## config.mk

```make
export PLATFORM = ihp-sg13g2
export DESIGN_NAME = repl_ctrl
export DESIGN_NICKNAME = d
export VERILOG_FILES = /design/src/rtl/repl_pkg.sv /design/src/rtl/repl_ctrl_victim_sel.sv /design/src/rtl/repl_ctrl.sv
export SDC_FILE = /design/constraint.sdc
export NUM_CORES = 1
export LEC_CHECK = 0
export BUFFER_PORTS_ARGS = -buffer_cell sg13g2_buf_2
export CORE_UTILIZATION = 40
export DETAILED_ROUTE_END_ITERATION = 10
export SLEW_MARGIN = 20
export SYNTH_ARGS = -nofsm -noshare
export SYNTH_HDL_FRONTEND = slang
export SYNTH_HIERARCHICAL = 1
export SYNTH_SLANG_ARGS = --single-unit
```

## constraint.sdc

```tcl
create_clock -name clk -period 2.5 [get_ports clk]
set_clock_uncertainty 0.1 [all_clocks]
set_input_delay 0.375 -clock clk [delete_from_list [all_inputs] [get_ports clk]]
set_output_delay 0.375 -clock clk [all_outputs]
set_load 0.02 [all_outputs]
```

## src/rtl/repl_pkg.sv

```systemverilog
// Shared types and constants for the 4-way cache replacement controller.
// Holds the FSM state enum, counter/index widths and one-hot helpers.
package repl_pkg;

  localparam int CTR_W = 3;
  localparam int IDX_W = 2;
  localparam int NSETS = 1 << IDX_W;

  localparam logic [CTR_W-1:0] CTR_LOAD_VAL = 3'b111;

  typedef enum logic [2:0] {
    IDLE,
    SAMPLE,
    WAIT_FILL,
    UPDATE,
    HIT_UPD
  } state_t;

  function automatic logic [NSETS-1:0] set_1h(
    input logic [IDX_W-1:0] i
  );
    return NSETS'(1) << i;
  endfunction

  function automatic logic [3:0] way_1h(
    input logic [1:0] w
  );
    return 4'b0001 << w;
  endfunction

endpackage

```

## src/rtl/repl_ctrl_victim_sel.sv

```systemverilog
// Combinational victim picker: lowest invalid way first, otherwise the
// way with the smallest counter (ties to lowest way). Ports: way_valid, ctr_vals -> victim.
module victim_sel
  import repl_pkg::*;
(
  input  logic [3:0]         way_valid,
  input  logic [4*CTR_W-1:0] ctr_vals,
  output logic [1:0]         victim
);

  logic             w_found;
  logic [CTR_W-1:0] w_min;

  always_comb begin
    w_found = 1'b0;
    w_min   = ctr_vals[0 +: CTR_W];
    victim  = 2'd0;
    for (int w = 0; w < 4; w++) begin
      if (!way_valid[w] && !w_found) begin
        victim  = 2'(w);
        w_found = 1'b1;
      end
    end
    if (!w_found) begin
      for (int w = 1; w < 4; w++) begin
        // strict compare keeps the lowest way on ties
        if (ctr_vals[w*CTR_W +: CTR_W] < w_min) begin
          w_min  = ctr_vals[w*CTR_W +: CTR_W];
          victim = 2'(w);
        end
      end
    end
  end

endmodule

```

## src/rtl/repl_ctrl.sv

```systemverilog
// Replacement controller: picks a victim on a miss, ages the other ways
// after the fill, refreshes the hit way on a hit. All outputs registered.
module repl_ctrl
  import repl_pkg::*;
(
  input  logic               clk,
  input  logic               reset,
  input  logic               miss_req,
  input  logic [IDX_W-1:0]   miss_index,
  input  logic               hit_req,
  input  logic [IDX_W-1:0]   hit_index,
  input  logic [1:0]         hit_way,
  input  logic [3:0]         way_valid,
  input  logic               fill_done,
  input  logic [4*CTR_W-1:0] ctr_vals,
  output logic [IDX_W-1:0]   ctr_index,
  output logic [NSETS-1:0]   ctr_index_dec,
  output logic [3:0]         ctr_dec,
  output logic [3:0]         ctr_load,
  output logic [1:0]         victim_way,
  output logic               victim_valid,
  output logic               busy,
  output logic               miss_ack,
  output logic               hit_ack
);

  state_t             r_state, w_state;
  logic [IDX_W-1:0]   r_idx, w_idx;
  logic [NSETS-1:0]   r_idx_dec, w_idx_dec;
  logic [3:0]         r_dec, w_dec;
  logic [3:0]         r_load, w_load;
  logic [1:0]         r_vic, w_vic;
  logic               r_vv, w_vv;
  logic               r_busy, w_busy;
  logic               r_mack, w_mack;
  logic               r_hack, w_hack;
  logic [4*CTR_W-1:0] r_snap, w_snap;
  logic [1:0]         w_pick;

  victim_sel u_vsel (
    .way_valid (way_valid),
    .ctr_vals  (ctr_vals),
    .victim    (w_pick)
  );

  always_comb begin
    w_state   = r_state;
    w_idx     = r_idx;
    w_idx_dec = r_idx_dec;
    w_dec     = 4'd0;
    w_load    = 4'd0;
    w_vic     = r_vic;
    w_vv      = r_vv;
    w_busy    = r_busy;
    w_mack    = 1'b0;
    w_hack    = 1'b0;
    w_snap    = r_snap;
    unique case (r_state)
      IDLE: begin
        if (miss_req) begin
          w_idx     = miss_index;
          w_idx_dec = set_1h(miss_index);
          w_busy    = 1'b1;
          w_state   = SAMPLE;
        end else if (hit_req) begin
          w_idx     = hit_index;
          w_idx_dec = set_1h(hit_index);
          w_busy    = 1'b1;
          w_load    = way_1h(hit_way);
          w_hack    = 1'b1;
          w_state   = HIT_UPD;
        end
      end
      SAMPLE: begin
        w_vic   = w_pick;
        w_vv    = 1'b1;
        // keep the sampled counters: the decrement mask is built later
        w_snap  = ctr_vals;
        w_state = WAIT_FILL;
      end
      WAIT_FILL: begin
        if (fill_done) begin
          w_load = way_1h(r_vic);
          for (int w = 0; w < 4; w++) begin
            // a counter already at zero is left alone (no wrap)
            w_dec[w] = (2'(w) != r_vic) &&
                       (r_snap[w*CTR_W +: CTR_W] != '0);
          end
          w_mack  = 1'b1;
          w_vv    = 1'b0;
          w_state = UPDATE;
        end
      end
      UPDATE, HIT_UPD: begin
        w_idx_dec = '0;
        w_busy    = 1'b0;
        w_state   = IDLE;
      end
      default: begin
        w_idx_dec = '0;
        w_busy    = 1'b0;
        w_vv      = 1'b0;
        w_state   = IDLE;
      end
    endcase
  end

  always_ff @(posedge clk or negedge reset) begin
    if (!reset) begin
      r_state   <= IDLE;
      r_idx     <= '0;
      r_idx_dec <= '0;
      r_dec     <= '0;
      r_load    <= '0;
      r_vic     <= '0;
      r_vv      <= 1'b0;
      r_busy    <= 1'b0;
      r_mack    <= 1'b0;
      r_hack    <= 1'b0;
      r_snap    <= '0;
    end else begin
      r_state   <= w_state;
      r_idx     <= w_idx;
      r_idx_dec <= w_idx_dec;
      r_dec     <= w_dec;
      r_load    <= w_load;
      r_vic     <= w_vic;
      r_vv      <= w_vv;
      r_busy    <= w_busy;
      r_mack    <= w_mack;
      r_hack    <= w_hack;
      r_snap    <= w_snap;
    end
  end

  assign ctr_index     = r_idx;
  assign ctr_index_dec = r_idx_dec;
  assign ctr_dec       = r_dec;
  assign ctr_load      = r_load;
  assign victim_way    = r_vic;
  assign victim_valid  = r_vv;
  assign busy          = r_busy;
  assign miss_ack      = r_mack;
  assign hit_ack       = r_hack;

endmodule

```

# After elaboration in Yosys (flattened, before gate mapping)
# Index checks and enable logic that the tools add are counted.
word_totals:
  ff_bits: 35
  output_inout_bits: 20
  word_cells: 94
classes:
  order_cmp: 3
  eq_ne: 9
  shifts: 4
  muxes: 40
  bitwise_logic: 2
  n_reduce_logical: 25
op_table:
  columns: ["operator", "count"]
  rows:
  - ["2-to-1 mux 4 bit", 7]
  - ["2-to-1 mux 3 bit", 7]
  - ["2-to-1 mux 2 bit", 8]
  - ["one-hot mux 4 bit (2 select lines)", 2]
  - ["<< shifter 1 x 2 -> 4 bit (first input constant)", 4]
  - ["2-to-1 mux 1 bit", 13]
  - ["nonzero test 3 bit", 4]
  - ["< comparator 3 bit", 3]
  - ["one-hot mux 3 bit (3 select lines)", 1]
  - ["AND reduction 2 bit", 4]
  - ["logical AND 1 bit", 7]
  - ["equality test 3 x 2 -> 1 bit (second input constant)", 2]
  - ["zero test 1 bit", 5]
  - ["!= test 2 bit (first input constant)", 2]
  - ["nonzero test 2 bit", 2]
  - ["equality test 3 x 1 -> 1 bit (second input constant)", 1]
  - ["equality test 3 bit (second input constant)", 1]
  - ["zero test 3 bit", 1]
  - ["!= test 3 bit (second input constant)", 1]
  - ["one-hot mux 1 bit (3 select lines)", 1]
  - ["OR reduction 3 bit", 1]
  - ["!= test 1 x 2 -> 1 bit (first input constant)", 1]
  - ["!= test 2 bit (second input constant)", 1]
  - ["NOT 1 bit", 2]
  - ["2 further kinds", 2]

# Logic depth before layout (Yosys ltp)
# Gate-level depths: netlist of run 1.
depth:
  word_depth: 16
  ltp_mapped: 9
  depth_no_buf: 8

# Hierarchy
# Netlist of run 1, hierarchy kept.
by_module_without_submodules:
  columns: ["mod", "instances", "cells_per_inst", "area_each_um2"]
  rows:
  - ["repl_ctrl", 1, 117, 2663.5]
  - ["victim_sel", 1, 77, 769.2]

# Worst setup path before layout of run 1
# Ideal clock, no wire load.
synth_path:
  kind: "input -> register"
  from: "input port ctr_vals[5]"
  to: "register r_vic[1] (netlist: victim_way[1])"
  setup_time_ns: 0.123
  t_arrival_ns: 1.271
  t_required_ns: 2.277
  setup_slack_ns: 1.006
  stages: 9
  n_path_buf: 1
  cell_sequence: "buf_16 > nor2b_2 > o21ai_1 > and2_2 > o21ai_1 > a21o_1 > a221oi_1 > a21oi_1 > mux2_2"
synth_between:
  elab_chain_len: 9
  word_cells_on_any_way: 11
  cone_classes: "order compare (3); mux (8)"
synth_rtl:
  columns: ["element", "line", "rtl"]
  rows:
  - ["start, declared", "repl_ctrl.sv:15", "input logic [4*CTR_W-1:0] ctr_vals,"]
  - ["< comparator 3 bit", "repl_ctrl_victim_sel.sv:27", "if (ctr_vals[w*CTR_W +: CTR_W] < w_min) begin"]
  - ["2-to-1 mux 3 bit", "repl_ctrl_victim_sel.sv:27", null]
  - ["2-to-1 mux 3 bit", "repl_ctrl_victim_sel.sv:24", "if (!w_found) begin"]
  - ["< comparator 3 bit", "repl_ctrl_victim_sel.sv:27", null]
  - ["2-to-1 mux 3 bit", "repl_ctrl_victim_sel.sv:27", null]
  - ["2-to-1 mux 3 bit", "repl_ctrl_victim_sel.sv:24", null]
  - ["< comparator 3 bit", "repl_ctrl_victim_sel.sv:27", null]
  - ["2-to-1 mux 2 bit (*)", "repl_ctrl_victim_sel.sv:27", null]
  - ["2-to-1 mux 2 bit (*)", "repl_ctrl_victim_sel.sv:24", null]
  - ["named net w_pick[1]", "repl_ctrl.sv:38", "logic [1:0] w_pick;"]
  - ["end signal, assigned", "repl_ctrl.sv:127", "r_vic <= w_vic;"]
  - ["end, declared", "repl_ctrl.sv:32", "logic [1:0] r_vic, w_vic;"]
# The timed path passes the listed nets; every way through them passes the cells marked *. The select of a mux whose other input is x is not followed.
# A chain may end at the register's enable or synchronous reset.

# Final worst setup path of run 1
layout_path:
  from: "input port ctr_vals[2]"
  to: "register r_vic[1] (netlist: victim_way[1])"
# The elaborated chain is that of the path after synthesis.

==> results of run 1 <==
[power by group]
part	switching (mW)	internal, mW
logic	0.254	0.251
clock network	0.124	0.137
registers	0.0794	1.07
total	0.457	1.46
[area by class of cell]
type                    instances  area (µm²)  share of cell area (%)
flip-flops and latches         35        1715                   43.59
multi-input cells             145        1506                   38.28
repair buffers                 58       504.4                   12.82
clock buffers                   9       130.6                   3.321
inverters                       9       50.80                   1.292
clock inverters                 5       27.22                  0.6919
[worst max-delay path, stage by stage]
cell and delay [ps]:
sg13g2_buf_2 100, sg13g2_buf_1 160, sg13g2_nand2_1 190, sg13g2_a21o_1 170, sg13g2_o21ai_1 110, sg13g2_nor2_1 60, sg13g2_a221oi_1 190, sg13g2_a21oi_1 110
sg13g2_mux2_2 140
[cells in the mapped netlist, drive strengths merged]
cell type / count
inv: 9
nand3b: 3
nand2b: 7
buf: 5
a221oi: 2
and3: 5
o21ai: 23
a21o: 5
nor3: 6
or3: 3
dfrbpq: 35
nor2b: 7
or2: 3
nand3: 6
mux2: 15
a21oi: 11
xnor2: 1
and2: 5
nor2: 15
a22oi: 4
nand2: 22
nand4: 2
[worst paths after layout]
check	start	to	slack, ps	depth (start not counted)
setup / recovery	ctr_vals[2]	victim_way[1]$_DFFE_PN0P_	900	9
hold / removal	busy$_DFFE_PN0P_	busy$_DFFE_PN0P_	190	2
setup reg to reg	r_state[0]$_DFFE_PN0P_	victim_way[1]$_DFFE_PN0P_	1190	4
hold reg to reg	busy$_DFFE_PN0P_	busy$_DFFE_PN0P_	190	2
max in group asynchronous	reset	ctr_index[0]$_DFFE_PN0P_	1510	3
min in group asynchronous	reset	busy$_DFFE_PN0P_	300	1
[state kept, by name (all words and copies together), names as in the netlist]
register / flops
ctr_dec: 4
busy: 1
r_snap: 12
miss_ack: 1
r_state: 3
ctr_index: 2
ctr_index_dec: 4
hit_ack: 1
victim_way: 2
victim_valid: 1
ctr_load: 4
[stage by stage]
step,util (%),instance area (µm²)
2_1_floorplan,-,3433
3_5_place_dp,45.16,3776
6_report,47.05,3934
3_3_place_gp,45.16,3776
5_1_grt,47.05,3934
4_1_cts,47.05,3934
[per-layer routing]
| layer | vias up | GRT usage [%] | wire (µm) |
|---|---|---|---|
| Metal1 | 834 | - | - |
| Metal2 | 665 | 13.96 | 3187 |
| Metal3 | 28 | 8.318 | 2639 |
| Metal4 | 0 | 0 | 85 |
| Metal5 | - | 0 | 0 |
[cells by family after synthesis]
logic type / count (synthesis)
and+or+nand+nor: 84
buffers and inverters: 14
xor gates and xnor gates: 1
muxes: 15
AOI/OAI and AO/OA: 45
DFF: 35
[cells in the final DEF (no fill, tap or decap)]
| cell | count |
|---|---|
| sg13g2_or3_2 | 1 |
| sg13g2_and3_2 | 1 |
| sg13g2_nor3_1 | 4 |
| sg13g2_nand3b_1 | 3 |
| sg13g2_buf_4 | 9 |
| sg13g2_and3_1 | 4 |
| sg13g2_nor2_1 | 15 |
| sg13g2_nand2_2 | 2 |
| sg13g2_mux2_1 | 11 |
| sg13g2_a21oi_1 | 11 |
| sg13g2_nand4_1 | 2 |
| sg13g2_inv_1 | 13 |
| sg13g2_nor3_2 | 2 |
| sg13g2_nand3_1 | 6 |
| sg13g2_nand2_1 | 20 |
| sg13g2_nor2b_2 | 1 |
| sg13g2_or2_1 | 3 |
| sg13g2_xnor2_1 | 1 |
| sg13g2_nand2b_1 | 7 |
| sg13g2_a21o_1 | 5 |
| sg13g2_dfrbpq_1 | 35 |
| sg13g2_buf_2 | 46 |
| sg13g2_and2_2 | 1 |
| sg13g2_o21ai_1 | 23 |
| sg13g2_a22oi_1 | 4 |
| sg13g2_nor2b_1 | 6 |
| sg13g2_and2_1 | 4 |
| sg13g2_a221oi_1 | 2 |
| sg13g2_or3_1 | 2 |
| sg13g2_mux2_2 | 4 |
| sg13g2_inv_2 | 1 |
| sg13g2_buf_1 | 12 |
==> flow_summary_export.csv, run 1 <==
group,metric,value,unit
global_routing,grt_antenna_before_repair,0,
synth,synth_comb_area_leader,"simple AND/OR/NAND/NOR gates",
cells_and_area,post_layout_nonfiller_instances,261,
clock_network,worstSkewPairLatency,220,ps
job,drv.max_cap_violation_count,0,
placed_design,dpl_worst_slack,667.0,ps
setup_path,worstPathMaxFanout,8,
routing,wirelength,5912,µm
setup_path,criticalPathCategory,"in2reg",
global_routing,globalRoute.totalOverflow,0,
die,die_height,127.6,µm
setup_path,worstPathRequired,2500,ps
setup_path,crit_path_capture_type,"flop",
routing,drt-wirelength-per-cell,22.65,µm
placed_design,portBuffers,46,
sta,fanout_violations,0,
sta,maxClockFrequency,624.3,MHz
clock_network,cts_resized,0,
routing,remaining_antenna_violation_count_after_routing,0,
placed_design,estimated_wirelength_of_the_detail_placed_design,4808,µm
synth,post_synth_instance_area,3433,µm²
synth,mapped_cells,194,
synth,synthSimpleGateAreaFrac,22.36,%
routing,vias_per_cell,5.851,
clock_network,register_clock_pin_slew_on_the_reported_worst_setup_and_hold_paths,40,ps
sta,grt_setup_unrepaired,"no",
synth,portion_of_the_post_synthesis_area_used_by_sequential_elements,49.95,%
clock_network,max-clock-path-buffers,2,
cells_and_area,num-nets-final,285,
clock_network,cts_setup_buffers,0,
pwr,post-layout-total-power,1.918,mW
die,dieArea,16290,µm²
clock_network,cts.hold.buffers_added,0,
clock_network,clockRootBuffer,"sg13g2_buf_4",
synth,xor_and_xnor_fraction_of_the_mapped_netlist_area,0.4229,%
die,placementRows,24,
min_path,worst_hold_path_type,"reg2reg",
global_routing,number_of_global_route_vias_before_repair,1586,
clock_network,cts_num_sinks,35,
sta,finalHoldViolCount,0,
synth,synth-compound-area-share,12.95,%
synth,post_synth.cell_area_avg,17.70,µm²
clock_network,cts-buffers-inserted,9,
pwr,cellPowerDensity,487.6,nW/µm²
synth,yosys-top-cells-area,"sg13g2_dfrbpq_1 50%, sg13g2_o21ai_1 6.1%, sg13g2_mux2_1 5.8%, sg13g2_nand2_1 4.2%, sg13g2_nor2_1 3.2%",
global_routing,grt_util_all_layers,5.402,%
sta,worst_pin_slew,295.0,ps
setup_path,cp_data_arrival_time,1610,ps
sta,min_cycle_time_layout,1602,ps
synth,yosys_warns,4,
cells_and_area,filler_cell_count,513,
clock_network,cts_tree,"done",
die,floorplan.core_area,8361,µm²
placed_design,placed_cells_incl_taps,247,
sta,worst_hold_slack,187.9,ps
die,initial_core_util,41.06,%
routing,drtIter0Drc,121,
sta,worst_setup_slack_final,898.1,ps
sta,setup-tns-final,0,ps
die,well_tap_count,0,
placed_design,gp_routability_congestion,0.5002,
setup_path,start_kind,"input pin",
sta,timing.final.crit_share,64.07,%
routing,dr_pass1_iterations,4,
synth,syn_nets,221,
cells_and_area,flow.area_growth_from_synthesis,14.59,%
routing,drc_markers,0,
sta,slew-limit-headroom,88.24,%
status,result_of_the_run,"complete, no violations",
synth,synth_top_area_cell,"sg13g2_dfrbpq_1",
synth,ys_seq_elements,35,
routing,num_vias,1527,
pwr,max-vdd-ir-drop,3430,µV
synth,post_synth_mux_area_share,8.140,%
cells_and_area,number_of_antenna_repair_diodes,0,
die,chipWidth,127.6,µm
pwr,power.leakage,293.0,nW
global_routing,grt_pass1_wl,9662,µm
synth,yosys.area.top_type_share,49.95,%
clock_network,h-tree-depth,3,
die,io-pin-count,47,
sta,timing_max_transition_violations_final,0,
synth,synth.lib_cells_used.distinct,31,
global_routing,grt_start_max_net_pins,9,
cells_and_area,layout-drive-gt1-share,26.05,%
sta,finalSetupViolations,0,
No activity file was read; power rests on OpenSTA's default activity.
==> run 2: changes to the inputs <==
Clock period 2.5 ns to 1.4 ns, I/O delays scaled along.
==> run 2 against run 1 <==
Compared with the run above:
- hold slack got worse by 130 ps
- routed wire length rose by 0.39%
- via count rose by 5.0%
- flip-flop and latch count did not move
- non-clock buffer count rose by 27
- clock-buffer cell count did not move
- register-to-register slack got worse by 920 ps
- first-iteration DRC count fell by 29%
- highest routed layer unchanged
==> flow_summary_export.csv, run 2 (same netlist as run 1, synthesis figures left out) <==
group,metric,value,unit
status,result_of_the_run,"complete, no violations",
clock_network,clockRootBuffer,"sg13g2_buf_4",
die,dieArea,16290,µm²
min_path,worst_hold_path_type,"in2async",
pwr,max-vdd-ir-drop,4333,µV
global_routing,grt_util_all_layers,5.415,%
setup_path,criticalPathCategory,"in2reg",
die,well_tap_count,0,
cells_and_area,num-nets-final,312,
setup_path,start_kind,"input pin",
clock_network,cts.hold.buffers_added,0,
routing,metal4_wirelength,75,µm
global_routing,globalRoute.totalOverflow,0,
clock_network,h-tree-depth,3,
clock_network,cts-buffers-inserted,9,
routing,drtIter0Drc,86,
sta,finalSetupViolations,0,
placed_design,gp_routability_congestion,0.4965,
die,io-pin-count,47,
setup_path,worstPathRequired,1400,ps
cells_and_area,flow.area_growth_from_synthesis,20.98,%
global_routing,grt_pass1_wl,9698,µm
sta,timing.final.crit_share,92.26,%
cells_and_area,layout-drive-gt1-share,25.35,%
cells_and_area,number_of_antenna_repair_diodes,0,
cells_and_area,largest_register_ffs,12,
global_routing,grt_antenna_before_repair,0,
clock_network,cts_tree,"done",
clock_network,cts_setup_buffers,0,
sta,grt_setup_unrepaired,"no",
sta,slew-limit-headroom,91.06,%
setup_path,cp_data_arrival_time,1290,ps
clock_network,cts_num_sinks,35,
routing,wl_metal2,3175,µm
setup_path,worstPathMaxFanout,7,
cells_and_area,top_register,"r_snap",
routing,remaining_antenna_violation_count_after_routing,0,
routing,wl_metal3,2683,µm
sta,finalHoldViolCount,0,
pwr,cellPowerDensity,827.8,nW/µm²
setup_path,crit_path_capture_type,"flop",
die,chipWidth,127.6,µm
cells_and_area,most_frequent_cells_in_the_layout,"50 x sg13g2_buf_2, 35 x sg13g2_dfrbpq_1, 34 x sg13g2_buf_1",
die,placementRows,24,
routing,drt-wirelength-per-cell,20.61,µm
clock_network,max-clock-path-buffers,2,
cells_and_area,seq_area,1715,µm²
global_routing,grt_start_max_net_pins,9,
clock_network,worstSkewPairLatency,220,ps
routing,dr_pass1_iterations,4,
cells_and_area,post_layout_nonfiller_instances,288,
placed_design,dpl_worst_slack,-96.85,ps
sta,fanout_violations,0,
die,die_height,127.6,µm
routing,num_vias,1603,
clock_network,cts_resized,0,
sta,timing_max_transition_violations_final,0,
sta,min_cycle_time_layout,1292,ps
clock_network,register_clock_pin_slew_on_the_reported_worst_setup_and_hold_paths,40,ps
cells_and_area,multi_input_area,1506,µm²
cells_and_area,filler_cell_count,527,
routing,wirelength,5935,µm
global_routing,number_of_global_route_vias_before_repair,1655,
die,initial_core_util,41.06,%
placed_design,portBuffers,46,
sta,worst_pin_slew,224.2,ps
routing,drc_markers,0,
placed_design,estimated_wirelength_of_the_detail_placed_design,4826,µm
sta,worst_setup_slack_final,108.3,ps
sta,maxClockFrequency,774.2,MHz
pwr,power.leakage,279.0,nW
job,drv.max_cap_violation_count,0,
placed_design,placed_cells_incl_taps,274,
routing,vias_per_cell,5.566,
cells_and_area,mostFrequentLayoutCell,"sg13g2_buf_2",
die,floorplan.core_area,8361,µm²
[run 2: area by class of cell]
type | count | area share [%]
Clock buffer | 9 | 3.145
Clock inverter | 5 | 0.6553
Inverter | 9 | 1.223
Multi-Input combinational cell | 145 | 36.26
Sequential cell | 35 | 41.28
Timing Repair Buffer | 85 | 17.43
[run 2: through the flow]
step | util [%] | power, mW | hold WS (ps) | instance area (µm²) | TNS (ps)
6_report | 49.67 | 3.438 | 55.09 | 4153 | 0
5_1_grt | 49.67 | 3.645 | 34.94 | 4153 | 0
3_3_place_gp | 47.79 | 3.002 | 173.0 | 3995 | -135.1
2_1_floorplan | - | 2.749 | 190.5 | 3433 | 0
4_1_cts | 49.67 | 3.484 | 44.08 | 4153 | 0
3_5_place_dp | 47.79 | 3.012 | 179.8 | 3995 | -189.1
[run 2: metal layers]
metal	vias to the layer above	GRT usage, %	share of wire [%]
Metal5	-	0	0
Metal2	693	14.08	53
Metal3	24	8.274	45
Metal4	0	0	1.3
Metal1	886	-	-
[run 2: worst max-delay path, cell delays in order]
cell             delay [ps]
sg13g2_buf_2            100
sg13g2_buf_8            100
sg13g2_nand2_1          110
sg13g2_a21o_1           160
sg13g2_o21ai_1          120
sg13g2_nor2_1            60
sg13g2_a221oi_1         180
sg13g2_a21oi_1          110
sg13g2_mux2_2           150
[run 2: where the power goes]
part	switching, mW	total, mW	internal (mW)
clock network	0.217	0.462	0.245
registers	0.150	2.07	1.91
logic	0.446	0.911	0.465
[run 2: path summary, 6_finish.rpt]
path                                              start                            to  slack, ps  depth (start not counted)
hold / removal                                    reset  ctr_index_dec[0]$_DFFE_PN0P_         60                          1
max in group asynchronous                         reset          ctr_dec[1]$_DFF_PN0_        720                          3
setup reg to reg                 r_state[0]$_DFFE_PN0P_     victim_way[0]$_DFFE_PN0P_        270                          4
min in group clk                             hit_way[1]         ctr_load[1]$_DFF_PN0_         60                          2
hold reg to reg            ctr_index_dec[1]$_DFFE_PN0P_  ctr_index_dec[1]$_DFFE_PN0P_        190                          2
setup / recovery                            ctr_vals[2]     victim_way[0]$_DFFE_PN0P_        110                          9
==> run 3: changes to the inputs <==
Clock period 1.4 ns to 1.6 ns, I/O delays scaled along.
==> run 3 against run 2 <==
Compared with the run above:
- critical path depth stayed put
- final area is 4.5% lower
- clock power is 12% lower
- via count is 7.5% lower
- first-iteration DRC count is 8.1% lower
- die area stayed put
- global-route usage is 0.24 points lower
- core utilization is 2.2 points lower
- final cell count is 8.7% lower
- total power is 13% lower
==> flow_summary_export.csv, run 3 (same netlist as run 1, synthesis figures left out) <==
group,metric,value,unit
status,result_of_the_run,"complete, no violations",
pwr,max-vdd-ir-drop,4358,µV
sta,worst_pin_slew,290.2,ps
clock_network,cts_setup_buffers,0,
routing,highest-signal-layer,"Metal4",
global_routing,grt_pass1_wl,9403,µm
die,io-pin-count,47,
sta,timing.final.crit_share,85.54,%
clock_network,h-tree-depth,3,
clock_network,clockRootBuffer,"sg13g2_buf_4",
sta,finalSetupViolations,0,
setup_path,cp_data_arrival_time,1370,ps
routing,wl_metal3,2543,µm
sta,maxClockFrequency,730.7,MHz
global_routing,number_of_global_route_vias_before_repair,1619,
setup_path,max_stage_delay,180,ps
routing,drc_markers,0,
setup_path,worstPathCellList,"buf_2 -> buf_8 -> nand2_1 -> a21o_1 -> o21ai_1 -> nor2_1 -> a221oi_1 -> a21oi_1 -> mux2_2",
sta,slew-limit-headroom,88.43,%
sta,min_cycle_time_layout,1369,ps
die,initial_core_util,41.06,%
placed_design,gp_routability_congestion,0.4978,
cells_and_area,top_register,"r_snap",
sta,timing_max_transition_violations_final,0,
global_routing,grt_start_max_net_pins,9,
die,chipWidth,127.6,µm
clock_network,cts_num_sinks,35,
die,die_height,127.6,µm
placed_design,portBuffers,46,
setup_path,start_kind,"input pin",
sta,worst_hold_slack,85.18,ps
cells_and_area,number_of_antenna_repair_diodes,0,
routing,num_vias,1482,
setup_path,crit_slowest_cell,"sg13g2_a221oi_1",
setup_path,worstPathRequired,1600,ps
cells_and_area,most_frequent_cells_in_the_layout,"48 x sg13g2_buf_2, 35 x sg13g2_dfrbpq_1, 23 x sg13g2_o21ai_1",
clock_network,cts.hold.buffers_added,0,
min_path,worst_hold_path_type,"in2reg",
cells_and_area,filler_cell_count,501,
setup_path,criticalPathCategory,"in2reg",
cells_and_area,largest_register_ffs,12,
cells_and_area,flow.area_growth_from_synthesis,15.59,%
routing,wirelength,5716,µm
routing,drtIter0Drc,79,
sta,grt_setup_unrepaired,"no",
routing,remaining_antenna_violation_count_after_routing,0,
global_routing,grt_antenna_before_repair,0,
die,floorplan.core_area,8361,µm²
pwr,power.leakage,294.0,nW
routing,drt-wirelength-per-cell,21.73,µm
cells_and_area,layout-drive-gt1-share,27.00,%
placed_design,estimated_wirelength_of_the_detail_placed_design,4635,µm
die,well_tap_count,0,
global_routing,grt_util_all_layers,5.172,%
clock_network,max-clock-path-buffers,2,
routing,dr_pass1_iterations,4,
clock_network,worstSkewPairLatency,220,ps
routing,wl_metal2,3105,µm
setup_path,crit_path_capture_type,"flop",
global_routing,globalRoute.totalOverflow,0,
setup_path,cp_top_family,"compound AO/OA/AOI/OAI gates",
die,placementRows,24,
sta,setup-tns-final,0,ps
clock_network,register_clock_pin_slew_on_the_reported_worst_setup_and_hold_paths,40,ps
clock_network,cts_resized,0,
routing,vias_per_cell,5.635,
setup_path,worstPathMaxFanout,8,
sta,fanout_violations,0,
die,dieArea,16290,µm²
setup_path,r2r_setup_slack,380,ps
sta,finalHoldViolCount,0,
setup_path,path_buf_inv,2,
routing,metal4_wirelength,67,µm
cells_and_area,mostFrequentLayoutCell,"sg13g2_buf_2",
pwr,cellPowerDensity,755.0,nW/µm²
clock_network,cts_tree,"done",
job,drv.max_cap_violation_count,0,
cells_and_area,num-nets-final,287,
clock_network,cts-buffers-inserted,9,
==> run 3: layout make-up <==
type                       instances  area (µm²)  share of cell area (%)
clock buffer                       9       130.6                   3.292
timing repair buffer              60       538.9                   13.58
clock inverter                     5       27.22                  0.6859
multi-input combinational        145        1506                   37.95
inverter                           9       50.80                   1.280
sequential                        35        1715                   43.21
==> run 3: power by group <==
group          internal (mW)  total (mW)  switching (mW)
Combinational          0.396       0.790           0.394
Clock                  0.215       0.406           0.191
Sequential              1.68        1.80           0.124
==> run 3: metrics by stage <==
stage	util [%]	setup slack (ps)	power (mW)	cell area, µm²	std cells
2_1_floorplan	-	240.9	2.405	3433	194
3_3_place_gp	45.57	78.57	2.612	3810	249
3_5_place_dp	45.57	25.81	2.620	3810	249
4_1_cts	47.46	254.2	3.029	3968	263
5_1_grt	47.46	126.9	3.168	3968	263
6_report	47.46	231.4	2.996	3968	263
==> run 3: layer usage <==
layer	vias up	track usage, %
Metal5	-	0
Metal4	0	0
Metal3	20	8.162
Metal2	628	13.10
Metal1	834	-
==> run 3: path summary, 6_finish.rpt <==
path,start,to,depth (start not counted)
max,ctr_vals[2],victim_way[1]$_DFFE_PN0P_,9
min,hit_way[1],ctr_load[1]$_DFF_PN0_,2
max reg2reg,r_state[0]$_DFFE_PN0P_,victim_way[0]$_DFFE_PN0P_,4
min reg2reg,ctr_index_dec[0]$_DFFE_PN0P_,ctr_index_dec[0]$_DFFE_PN0P_,2
max in group asynchronous,reset,r_snap[2]$_DFFE_PN0P_,3
min in group asynchronous,reset,ctr_index_dec[0]$_DFFE_PN0P_,1
